==> src/rtl/rlwe_coeff_add_stream.sv <==
// rlwe_coeff_add_stream: adds an error coefficient to each reduced product,
// reduces mod Q, and streams N tagged results with valid/ready handshakes.
// Optional build macro SIGNED_ERR_EN: treats in_err as two's-complement
// signed and corrects negative sums by adding Q.
module rlwe_coeff_add_stream #(
  parameter int Q          = 12289,
  parameter int DATA_WIDTH = 14,
  parameter int N          = 256,
  parameter int CNT_WIDTH  = 9
) (
  input  logic                  clk,
  input  logic                  rst,
  input  logic                  start,
  output logic                  busy,
  output logic                  done,
  input  logic                  in_valid,
  output logic                  in_ready,
  input  logic [DATA_WIDTH-1:0] in_prod,
  input  logic [DATA_WIDTH-1:0] in_err,
  output logic                  out_valid,
  input  logic                  out_ready,
  output logic [DATA_WIDTH-1:0] out_data,
  output logic [CNT_WIDTH-1:0]  out_idx,
  output logic                  out_last
);

  typedef enum logic [1:0] {IDLE, RUN, DONE} state_t;

  localparam logic [CNT_WIDTH-1:0] N_C    = CNT_WIDTH'(N);
  localparam logic [CNT_WIDTH-1:0] LAST_C = CNT_WIDTH'(N - 1);

  state_t                  state;
  state_t                  state_next;
  logic [CNT_WIDTH-1:0]    in_cnt;
  logic                    in_hs;
  logic                    out_hs;
  logic [DATA_WIDTH-1:0]   result;

`ifdef SIGNED_ERR_EN
  localparam logic signed [DATA_WIDTH+1:0] Q_S = (DATA_WIDTH+2)'(Q);
  logic signed [DATA_WIDTH+1:0] sum_s;
  logic signed [DATA_WIDTH+1:0] adj_s;

  // Signed add with one correction step in either direction
  always_comb begin
    sum_s = $signed({2'b00, in_prod}) + $signed({{2{in_err[DATA_WIDTH-1]}}, in_err});
    adj_s = sum_s;
    if (sum_s[DATA_WIDTH+1]) begin
      adj_s = sum_s + Q_S;
    end else if (sum_s >= Q_S) begin
      adj_s = sum_s - Q_S;
    end
    result = adj_s[DATA_WIDTH-1:0];
  end
`else
  localparam logic [DATA_WIDTH:0] Q_U = (DATA_WIDTH+1)'(Q);
  logic [DATA_WIDTH:0] sum_u;
  logic [DATA_WIDTH:0] adj_u;

  // Unsigned add with a single conditional subtract of Q
  always_comb begin
    sum_u = {1'b0, in_prod} + {1'b0, in_err};
    adj_u = sum_u;
    if (sum_u >= Q_U) begin
      adj_u = sum_u - Q_U;
    end
    result = adj_u[DATA_WIDTH-1:0];
  end
`endif

  assign in_hs  = in_valid && in_ready;
  assign out_hs = out_valid && out_ready;

  // Next-state logic plus status and input-ready decoding
  always_comb begin
    state_next = state;
    busy       = 1'b0;
    done       = 1'b0;
    in_ready   = 1'b0;
    case (state)
      IDLE: begin
        if (start) begin
          state_next = RUN;
        end
      end
      RUN: begin
        busy     = 1'b1;
        in_ready = (in_cnt < N_C) && (!out_valid || out_ready);
        if (out_hs && out_last) begin
          state_next = DONE;
        end
      end
      DONE: begin
        done       = 1'b1;
        state_next = IDLE;
      end
      default: begin
        state_next = IDLE;
      end
    endcase
  end

  // State register
  always_ff @(posedge clk) begin
    if (rst) begin
      state <= IDLE;
    end else begin
      state <= state_next;
    end
  end

  // Input coefficient counter, cleared when a polynomial starts
  always_ff @(posedge clk) begin
    if (rst) begin
      in_cnt <= '0;
    end else if (state == IDLE && start) begin
      in_cnt <= '0;
    end else if (in_hs) begin
      in_cnt <= in_cnt + 1'b1;
    end
  end

  // Output register: loads on input handshake, empties when drained
  always_ff @(posedge clk) begin
    if (rst) begin
      out_valid <= 1'b0;
      out_data  <= '0;
      out_idx   <= '0;
      out_last  <= 1'b0;
    end else if (in_hs) begin
      out_valid <= 1'b1;
      out_data  <= result;
      out_idx   <= in_cnt;
      out_last  <= (in_cnt == LAST_C);
    end else if (out_hs) begin
      out_valid <= 1'b0;
      out_last  <= 1'b0;
    end
  end

endmodule

==> config.mk <==
export PLATFORM = asap7
export DESIGN_NAME = rlwe_coeff_add_stream
export DESIGN_NICKNAME = d
export VERILOG_FILES = /design/src/rtl/rlwe_coeff_add_stream.sv
export SDC_FILE = /design/constraint.sdc
export NUM_CORES = 1
export LEC_CHECK = 0
export BUFFER_PORTS_ARGS = -buffer_cell BUFx2_ASAP7_75t_R
export CORE_AREA = 1 1 10.5 10.7
export CORNER = TC
export DETAILED_ROUTE_END_ITERATION = 10
export DIE_AREA = 0 0 11.5 11.7
export PLACE_DENSITY = 0.72
export SLEW_MARGIN = 15
export SYNTH_ARGS = -nofsm -noshare
export SYNTH_HDL_FRONTEND = slang
export SYNTH_SLANG_ARGS = --single-unit
==> constraint.sdc <==
# times in ps, capacitances in fF
create_clock -name clk -period 630 [get_ports clk]
set_input_delay 63 -clock clk [delete_from_list [all_inputs] [get_ports clk]]
set_output_delay 63 -clock clk [all_outputs]
set_load 0.5 [all_outputs]
# [Word level (Yosys, flattened, before mapping)]
# Cells that the tools add are included.
[classes] n_eq_ne=5 muxes=10 add_sub_neg=3 magnitude_cmp=2 n_reduce_logical=11
[ops] operator="$add 14x14->15" count=1
[ops] operator="$ge 15x14->1 const B" count=1
[ops] operator="$mux 14" count=1
[ops] operator="$sub 14x14->14 const B" count=1
[ops] operator="$add 9x1->9 const B" count=1
[ops] operator="$eq 9x8->1 const B" count=1
[ops] operator="$lt 9x9->1 const B" count=1
[ops] operator="$mux 1" count=6
[ops] operator="$logic_and 1x1->1" count=5
[ops] operator="$mux 2" count=2
[ops] operator="$ne 2x2->1 const B" count=2
[ops] operator="$pmux 2 s2" count=1
[ops] operator="$eq 2x1->1 const B" count=1
[ops] operator="$eq 2x2->1 const B" count=1
[ops] operator="$logic_not 2->1" count=1
[ops] operator="$reduce_and 2->1" count=1
[ops] operator="$reduce_bool 2->1" count=1
[ops] operator="$reduce_or 2->1" count=1
[ops] operator="$logic_not 1->1" count=1
[ops] operator="$logic_or 1x1->1" count=1
[word_totals] elab_cells=37 inputBits=33 ff_bits=36 output_inout_bits=28

# [Logic depth before layout (Yosys ltp)]
# Gate-level depths: netlist (run 1).
[depth] ltp_word=6 ltp_mapped=12 mapped_depth_nobuf=11

# [Least setup slack after synthesis (run 1)]
# Ideal clock, no wire load.
[synth_timing] kind="input to register" from="input port in_prod[0]" to="register out_data[2]" required_time_ps=609.6 setup_ps=20.4 arrival_time_ps=430.1 path_buffers=1 stages=12 slack_ps=179.5 path_cell_list="AND2x2 FAx1 INVx1 AO221x1 AO32x1 AO32x1 XNOR2x2 AND5x2 OA21x2 BUFx6f OR3x1 AO32x1"
[synth_via] elab_chain_cells=3 elab_cells_between_ends=4 classes_between="add/sub: 2; order compare: 1; mux: 1"
[synth_lines] element="from (decl)" line="18" rtl="input logic [DATA_WIDTH-1:0] in_prod,"
[synth_lines] element="$add 14x14->15 (*)" line="62" rtl="sum_u = {1'b0, in_prod} + {1'b0, in_err};"
[synth_lines] element="$sub 14x14->14 / $ge 15x14->1 (equally long branches)" line="65, 64"
[synth_lines] element="$mux 14 (*)" line="64" rtl="if (sum_u >= Q_U) begin"
[synth_lines] element="to (signal assigned)" line="132" rtl="out_data <= result;"
[synth_lines] element="to (decl)" line="22" rtl="output logic [DATA_WIDTH-1:0] out_data,"
# Every way passes the cells marked *; elsewhere a longest branch is shown, timed or not.
# A chain may end at the register's enable or synchronous reset.

# [Worst setup path after layout (run 1)]
[layout_timing] from="input port in_prod[0]" to="register out_data[7]"
# Same word-level chain as after synthesis.

==> metrics.cfg, run 1 <==
[drt]
m3WireLength_um=360
m4_wirelength_um=47
ant_nets=0
first_pass_iters=4
m2_length_um=313
vias_per_cell=6.72
vias=3217
wire_per_inst_um=1.57
drt_iter0_markers=68
drc_errors=0
wl_um=752

[cells_and_area]
drive_above_1_share_pct=41.8
final_cell_mix=BUFx2 (65), INVx1 (37), DFFHQNx1 (36), NAND2x1 (30), AND3x1 (24)
antenna_cells=0
nets=442
post-route-util_pct=55.3
layout_commonest_cell=BUFx2
area_growth_pct=14.1
fillers=521

[pwr]
seq_power_share_pct=36.9
p_per_area_mw_per_mm2=3990
power_frac_comb_pct=39.4
leakagePower_nw=40.5
peakVddDrop_v=0.00134
p_switching_mw=0.0644
p_clk_share_pct=23.6
intPower_mw=0.133
switching_share_pct=32.7

[place]
dp_hpwl_um=610
place.port_buffers=60
gp_congestion=0.530

[clock_tree]
cts_tree=built
cts-resized-gates=0
htreeDepth=2
clkSinkCount=36
postCtsSetupRepairBufs=0
cts_made_buffers=5
ctsHoldBuffers=0
insertion_delay_ps=52
cts_buffer_depth=2
clk_pin_slew_worst_paths_ps=34
ctsRootBufferMaster=BUFx2

[synth]
synth.top_cell.area_share_pct=24.2
avgSynthCellArea_sq_um=0.123
ys_ff_latch=36
synth_nets=387
yosysSeqAreaShare_pct=24.2
async_flop_share_pct=0
yosys-top-cells-area=DFFHQNx1 (24%), NAND2x1 (6.1%), AND3x1 (4.8%)
synth_compound_area_share_pct=23.1
synth_flop_cell=DFFHQNx1
synth_comb_area_leader=simple AND/OR/NAND/NOR gates
synth-warning-count=1
synth_cell_types=38
synth_simple_gate_area_share_pct=32.0
synth_xor_area_share_pct=11.2
netlist_area_sq_um=43.3
syn_inst=353
yosysTopAreaCell=DFFHQNx1
synth_adder_area_share_pct=2.89

[die]
start_util_pct=48.5
num_rows=35
chipHeight_um=11.7
fp.dieW_um=11.5
pin_count=61
core_region_area_sq_um=89.3
die_area_sq_um=135

[grt]
grt_pass1_wl_um=1260
overflow=0
grt_pass1_vias=3053
grt_max_degree=28
grt_use_total_pct=6.77

[timing]
fmax_mhz=2220
rsz0062_at_grt=no
hold_violations=0
min_period_over_period_pct=71.5
min_period_ps=450
slew_headroom_pct=58.7
final.setup.tns_ps=0
fin_worst_skew_ps=5.28
worstMarginPinSlew_ps=132
setup_viol=0
drv_slew=0

[flow_run]
max_cap_viol_count=0

[setup_path]
end_kind=register
cp_data_required_time_ps=668
critPathMaxFanout=16
setup.worst_path.class=input port to register
arrival_ps=488
worstSetupStartpointType=input port

[worst_hold_path]
hold_class=input port to register

[status]
status=completed

-- per-layer routing --
metal  GRT usage (%)  up-vias  part of all wire, %
M1                 -     1348                    -
M2              15.3     1697                   42
M7                 0        -                    0
M4              1.82       37                  6.3
M5              1.92        0                  4.1
M3              13.8      135                   48
M6                 0        0                    0
-- per-stage QoR --
stage	worst slack [ps]	power, mW	cell area [sq um]	instances	hold slack (ps)
finish	180	0.197	49.4	479	38.1
global route	174	0.204	49.4	479	34.3
CTS	183	0.198	49.4	479	36.8
detailed placement	124	0.154	48.5	471	54.9
global placement	131	0.153	48.5	471	52.4
floorplan	179	0.141	43.3	353	50.8
-- synthesized netlist by cell type, types with 2 or more instances --
cell type  instances
NOR2x1            15
AOI21x1            8
INVx1             37
BUFx6f             4
AOI22x1            2
OR2x2             18
XNOR2x2           13
NAND2x1           30
AND4x1            12
DFFHQNx1          36
AO21x1            15
AOI211x1           5
AND3x1            24
NOR3x1             3
XOR2x1             4
AO32x1             7
OR5x1              2
OA21x2             9
AND5x2             2
MAJx2              8
OR4x1              6
OAI22x1            3
BUFx2              7
OA211x2           16
OAI21x1            7
OR3x1             15
AO221x1            4
XOR2x2            13
AND2x2            19
-- critical path: stages --
cell,delay [ps]
BUFx2,20
AND2x2,24
FAx1,28
INVx1,13
AO221x1,42
AO32x1,43
AO32x1,41
XNOR2x2,35
AND5x2,55
OA21x2,58
OA211x2,40
AO221x1,20
-- registers in the layout, summed over array words and instances (netlist names) --
signal	flops
out_last	1
out_data	14
out_valid	1
in_cnt	9
out_idx	9
state	2
-- cell type report --
class                      instances  area [sq um]  share of cell area, %
multi-input combinational        268          30.0                   60.7
sequential                        36          10.5                   21.2
timing repair buffer              60          4.37                   8.85
clock buffer                       8         0.889                   1.80
inverter                          37          1.62                   3.27
tap                               70          2.04                   4.13
-- path summary, 6_finish.rpt --
path / startpoint / endpoint / slack (ps) / depth (start not counted)
worst max-delay path: in_prod[0] / out_data[7]$_SDFFE_PP0P_ / 180 / 12
worst min-delay path: out_ready / out_valid$_SDFFE_PP0P_ / 38 / 3
worst max register to register: state[1]$_SDFFE_PP0P_ / out_last$_SDFFE_PP0P_ / 243 / 9
worst min register to register: in_cnt[8]$_SDFFE_PP0P_ / in_cnt[8]$_SDFFE_PP0P_ / 54 / 1
-- kinds of logic after synthesis --
group	count (synthesis)
flops	36
xor+xnor	30
fa+ha+maj	9
buf+inv	49
compound gates	82
simple gates	147
-- power by group through the flow --
stage	Combinational [mW]	Sequential (mW)	Clock, mW
final	0.0777	0.0728	0.0466
after global routing	0.0816	0.0729	0.0492
after CTS	0.0780	0.0728	0.0470
after detailed placement	0.0777	0.0759	0
after global placement	0.0770	0.0758	0
after floorplan	0.0653	0.0757	0
Note: power is estimated with default switching activity, not from simulation.
==> inputs of run 2 (changes only) <==
==> constraint.sdc (replaced) <==
# times in ps, capacitances in fF
create_clock -name clk -period 450 [get_ports clk]
set_input_delay 45 -clock clk [delete_from_list [all_inputs] [get_ports clk]]
set_output_delay 45 -clock clk [all_outputs]
set_load 0.5 [all_outputs]
==> run 2 against run 1 <==
Net effect: core utilization is 1.5 points higher; sequential cell count stayed put; first-iteration DRC count is 65% higher; worst hold slack got worse by 17 ps; critical path depth rose by 2; routed wire length grew 0.40%; via count grew 0.25%; register-to-register slack got worse by 140 ps; clock skew down 0.59 ps; critical endpoint is now out_data[2]$_SDFFE_PP0P_.
==> metrics.cfg, run 2 (synthesized netlist as in run 1, its figures left out) <==
[cells_and_area]
antenna_cells=0  ; unchanged
largestRegisters=out_data x14, in_cnt x9, out_idx x9
nets=456  ; +3.2%
fillers=502  ; -3.6%
area_growth_pct=17.1
largest_reg_flops=14  ; unchanged
drive_above_1_share_pct=43.7  ; +1.9 points
design_area_sq_um=50.8  ; +2.7%
fin_cells=493  ; +2.9%
layout_commonest_cell=BUFx2
final_cell_mix=BUFx2 (66), INVx1 (37), DFFHQNx1 (36), NAND2x1 (30), AND3x1 (24)
top_register=out_data

[drt]
wire_per_inst_um=1.53  ; -2.5%
wl_um=755  ; +0.40%
ant_nets=0  ; unchanged
drt_iter0_markers=112  ; +65%
vias=3225  ; +0.25%
first_pass_iters=3  ; -1
drc_errors=0  ; unchanged
vias_per_cell=6.54  ; -2.6%

[timing]
setup_viol=0  ; unchanged
rsz0062_at_grt=no
min_period_over_period_pct=87.1
hold_violations=0  ; unchanged
setup_slack_ps=57.9  ; -122 ps
final.setup.tns_ps=0  ; unchanged
worstMarginPinSlew_ps=85.4  ; -46.8 ps
fmax_mhz=2550
drv_slew=0  ; unchanged
slew_headroom_pct=73.3  ; +15 points
min_period_ps=392
fin_worst_skew_ps=4.69  ; -0.588 ps

[die]
num_rows=35  ; unchanged
core_region_area_sq_um=89.3  ; unchanged
pin_count=61  ; unchanged
die_area_sq_um=135  ; unchanged
fp.dieW_um=11.5  ; unchanged
chipHeight_um=11.7  ; unchanged
start_util_pct=48.5  ; unchanged

[worst_hold_path]
min-delay-start=out_ready
hold_class=input port to register
holdPathStages=3  ; unchanged
min_to=out_valid$_SDFFE_PP0P_

[pwr]
p_per_area_mw_per_mm2=5650  ; +42%
leakagePower_nw=42.4  ; +4.6%
peakVddDrop_v=0.00234  ; +74%

[setup_path]
cp_data_required_time_ps=499  ; -169 ps
r2r_slack_ps=106  ; -137 ps
critical_path.slowest_cell=OA21x2
critical_path.cell_chain=BUFx2, AND2x2, FAx1, INVx1, AO221x1, BUFx3, AO21x1, XNOR2x2, AND5x2, AND5x2, OA21x2, BUFx3, OAI21x1, AO32x1
end_kind=register
critPathMaxFanout=14  ; -2
setup.worst_path.class=input port to register
arrival_ps=441  ; -48 ps
reg2reg_depth=9  ; unchanged
critPathMaxStageDelay_ps=45  ; -13 ps
worstReg2RegEnd=out_last$_SDFFE_PP0P_
worstSetupStartpointType=input port
timing.rr.start=state[1]$_SDFFE_PP0P_
startpoint=in_prod[0]

[clock_tree]
insertion_delay_ps=52  ; about the same
cts_buffer_depth=2  ; unchanged
postCtsSetupRepairBufs=0  ; unchanged
clkSinkCount=36  ; unchanged
cts_made_buffers=5  ; unchanged
cts_tree=built
ctsRootBufferMaster=BUFx2
ctsHoldBuffers=0  ; unchanged
clk_pin_slew_worst_paths_ps=33  ; about the same
htreeDepth=2  ; unchanged
cts-resized-gates=0  ; unchanged

[place]
place_ws_ps=3.40  ; -120 ps
place.port_buffers=60  ; unchanged
placed_cells=485  ; +3.0%
place_area_sq_um=49.8  ; +2.5%
gp_congestion=0.535  ; +0.83%
dp_hpwl_um=625  ; +2.5%

[flow_run]
max_cap_viol_count=0  ; unchanged

[grt]
overflow=0  ; unchanged
grt_max_degree=27  ; -3.6%
grt_use_total_pct=7.01  ; +0.23 points
grt_pass1_vias=3121  ; +2.2%
grt_pass1_wl_um=1300  ; +3.0%

[status]
status=completed

==> run 2: changes by cell type in the layout (fill, tap and decap cells not counted), sizes merged <==
cell / before / now
BUF: 68 / 82
==> run 2: power breakdown <==
part	switching [mW]	total, mW	internal (mW)	leakage [nW]
clock network	0.0319	0.0713	0.0395	1.26
registers	0.00184	0.102	0.100	7.96
logic	0.0577	0.113	0.0556	33.2
==> run 2: area by class of cell <==
type	instances	area [sq um]	share of cell area, %
Clock buffer	8	0.991	1.95
Inverter	37	1.62	3.19
Multi-Input combinational cell	268	30.0	59.1
Sequential cell	36	10.5	20.7
Tap cell	70	2.04	4.02
Timing Repair Buffer	74	5.60	11.0
==> run 2: critical path: cells and delay by family <==
| family | cells | cell delay (ps) |
|---|---|---|
| compound gates | 5 | 143 |
| simple gates | 3 | 99 |
| buf+inv | 4 | 85 |
| xor+xnor | 1 | 36 |
| fa+ha+maj | 1 | 28 |
==> run 2: worst max-delay path by stage <==
stage / endpoint / slack (ps) / cells after the start
after detailed placement: out_data[2]$_SDFFE_PP0P_ / 3 / 14
after CTS: out_data[2]$_SDFFE_PP0P_ / 61 / 14
after floorplan: out_data[2]$_SDFFE_PP0P_ / 17 / 12
after global placement: out_data[3]$_SDFFE_PP0P_ / 9 / 14
final: out_data[2]$_SDFFE_PP0P_ / 58 / 14
after global routing: out_data[2]$_SDFFE_PP0P_ / 49 / 14
==> run 2: stage by stage <==
| stage | util (%) | hold slack, ps | power, mW |
|---|---|---|---|
| 4_1_cts | 56.8 | 18.8 | 0.288 |
| 3_3_place_gp | 55.7 | 52.4 | 0.219 |
| 3_5_place_dp | 55.7 | 52.8 | 0.220 |
| 6_report | 56.8 | 20.9 | 0.287 |
| 5_1_grt | 56.8 | 17.7 | 0.296 |
| 2_1_floorplan | - | 50.8 | 0.197 |
==> run 2: per-layer routing <==
layer	wire length, um	global-route usage (%)	part of all wire (%)
M7	0	0	0
M6	0	0	0
M5	37	2.51	4.9
M4	57	2.03	7.5
M3	347	13.8	46
M2	312	15.8	41
==> inputs of run 3 (changes only) <==
==> constraint.sdc (replaced) <==
# times in ps, capacitances in fF
create_clock -name clk -period 450 [get_ports clk]
set_input_delay 67.5 -clock clk [delete_from_list [all_inputs] [get_ports clk]]
set_output_delay 67.5 -clock clk [all_outputs]
set_load 0.5 [all_outputs]
==> run 3 against run 2 <==
Net effect: worst hold slack improved by 21 ps; routed wire length grew 1.6%; maximum frequency shrank 2.6%; sequential cell count did not move; first-iteration DRC count decreased by 41%; global-route usage up 0.16 points; register-to-register slack better by 5 ps; worst setup slack got worse by 10 ps; cell area rose by 3.0%; sequential share of layout area is 0.61 points lower; critical endpoint is now out_data[3]$_SDFFE_PP0P_; largest cell class unchanged.
==> metrics.cfg, run 3 (synthesized netlist as in run 1, its figures left out) <==
[die]
die_area_sq_um=135  ; unchanged
pin_count=61  ; unchanged
fp.dieW_um=11.5  ; unchanged
num_rows=35  ; unchanged
chipHeight_um=11.7  ; unchanged
start_util_pct=48.5  ; unchanged
core_region_area_sq_um=89.3  ; unchanged

[grt]
grt_use_total_pct=7.17  ; +0.16 points
grt_max_degree=27  ; unchanged
grt_pass1_vias=3172  ; +1.6%
overflow=0  ; unchanged
grt_pass1_wl_um=1330  ; +2.4%

[drt]
wire_per_inst_um=1.50  ; -2.0%
drt_iter0_markers=66  ; -41%
first_pass_iters=4  ; +1
drc_errors=0  ; unchanged
vias_per_cell=6.47  ; -1.1%
ant_nets=0  ; unchanged
vias=3306  ; +2.5%
wl_um=767  ; +1.6%

[timing]
rsz0062_at_grt=no
fmax_mhz=2480  ; -2.6%
slew_headroom_pct=73.4  ; about the same
hold_violations=0  ; unchanged
setup_viol=0  ; unchanged
final.setup.tns_ps=0  ; unchanged
drv_slew=0  ; unchanged
min_period_ps=402  ; +10.3 ps
min_period_over_period_pct=89.4  ; +2.3 points
fin_worst_skew_ps=4.59  ; -0.0997 ps
whs_ps=41.6  ; +20.7 ps
worstMarginPinSlew_ps=85.2  ; -0.191 ps

[cells_and_area]
multi_input_area_sq_um=30.0  ; unchanged
area_growth_pct=20.7
register_area_sq_um=10.5  ; unchanged
top_register=out_data
final_cell_mix=BUFx2 (65), INVx1 (37), DFFHQNx1 (36), BUFx3 (31), NAND2x1 (30)
design_area_sq_um=52.3  ; +3.0%
layout_commonest_cell=BUFx2
largestRegisters=out_data x14, in_cnt x9, out_idx x9
nets=474  ; +3.9%
largest_reg_flops=14  ; unchanged
drive_above_1_share_pct=46.0  ; +2.3 points
fillers=543  ; +8.2%
antenna_cells=0  ; unchanged

[clock_tree]
clkSinkCount=36  ; unchanged
insertion_delay_ps=52  ; about the same
ctsHoldBuffers=0  ; unchanged
ctsRootBufferMaster=BUFx2
htreeDepth=2  ; unchanged
cts_made_buffers=5  ; unchanged
postCtsSetupRepairBufs=0  ; unchanged
cts_tree=built
cts-resized-gates=0  ; unchanged
cts_buffer_depth=2  ; unchanged
clk_pin_slew_worst_paths_ps=34  ; about the same

[setup_path]
path_delay_family=compound AO/OA/AOI/OAI gates
cp_data_required_time_ps=499  ; about the same
critical_path.slowest_cell=OA21x2
cp_common_cell=AO32x1
critPathMaxFanout=14  ; unchanged
end_kind=register
cp_num_buf_inv=3  ; -1
critical_path.cell_chain=BUFx2, AND2x2, FAx1, INVx1, AO221x1, AO32x1, AO32x1, XNOR2x2, AND5x2, OA21x2, BUFx3, NOR2x1, OA211x2
worstSetupStartpointType=input port
critPathMaxStageDelay_ps=43  ; -2 ps
arrival_ps=451  ; +10 ps
setup.worst_path.class=input port to register

[place]
place.port_buffers=60  ; unchanged
dp_hpwl_um=637  ; +1.9%
place_area_sq_um=51.4  ; +3.3%
gp_congestion=0.528  ; -1.2%

[pwr]
p_per_area_mw_per_mm2=5560  ; -1.5%
power_frac_comb_pct=42.6  ; +3.1 points
switching_share_pct=31.9  ; about the same
leakagePower_nw=44.4  ; +4.7%
seq_power_share_pct=35.1  ; -0.5 points
total_power_mw=0.291  ; +1.4%
peakVddDrop_v=0.00203  ; -13%
intPower_mw=0.198  ; +1.4%
p_clk_share_pct=22.4  ; -2.5 points
p_switching_mw=0.0928  ; +1.5%

[status]
status=completed

[flow_run]
max_cap_viol_count=0  ; unchanged

[worst_hold_path]
hold_class=input port to register

==> run 3: power groups by stage <==
stage	registers (mW)	clock network, mW	logic (mW)
floorplan	0.106	0	0.0914
global placement	0.106	0	0.123
detailed placement	0.106	0	0.124
CTS	0.102	0.0660	0.124
global route	0.102	0.0688	0.130
finish	0.102	0.0650	0.124
==> run 3: final timing paths <==
path | start | end | slack, ps | cells after the start
worst min register to register | in_cnt[8]$_SDFFE_PP0P_ | in_cnt[8]$_SDFFE_PP0P_ | 52 | 1
worst max-delay path | in_prod[0] | out_data[3]$_SDFFE_PP0P_ | 48 | 13
worst max register to register | state[1]$_SDFFE_PP0P_ | out_last$_SDFFE_PP0P_ | 111 | 9
worst min-delay path | out_ready | out_valid$_SDFFE_PP0P_ | 42 | 3
==> run 3: worst register-to-register path, stage by stage, from the launching register on <==
cell and delay [ps]:
DFFHQNx1 59, INVx1 17, NOR2x1 21, AND3x1 39
NAND2x1 16, OR5x1 60, OR3x1 43, OR3x1 40
OA21x2 24, NOR2x1 10
==> run 3: layout make-up <==
| class | count | share of cell area [%] |
|---|---|---|
| flip-flops and latches | 36 | 20.1 |
| clock buffers | 8 | 1.70 |
| well taps | 70 | 3.90 |
| inverters | 37 | 3.10 |
| repair buffers | 92 | 13.8 |
| multi-input cells | 268 | 57.4 |
==> run 3: per-stage QoR <==
step / util (%) / std cells / setup WS [ps]
6_report: 58.5 / 511 / 47.6
5_1_grt: 58.5 / 511 / 40.6
4_1_cts: 58.5 / 511 / 50.2
3_5_place_dp: 57.6 / 503 / -7.29
3_3_place_gp: 57.6 / 503 / -0.272
2_1_floorplan: - / 353 / 1.84
==> run 3: layer usage <==
| layer | GRT usage (%) | routed length [um] | up-vias |
|---|---|---|---|
| M7 | 0 | 0 | - |
| M6 | 0 | 0 | 0 |
| M5 | 2.29 | 33 | 0 |
| M4 | 1.76 | 53 | 35 |
| M3 | 14.1 | 365 | 149 |
| M2 | 16.7 | 314 | 1712 |
| M1 | - | - | 1410 |
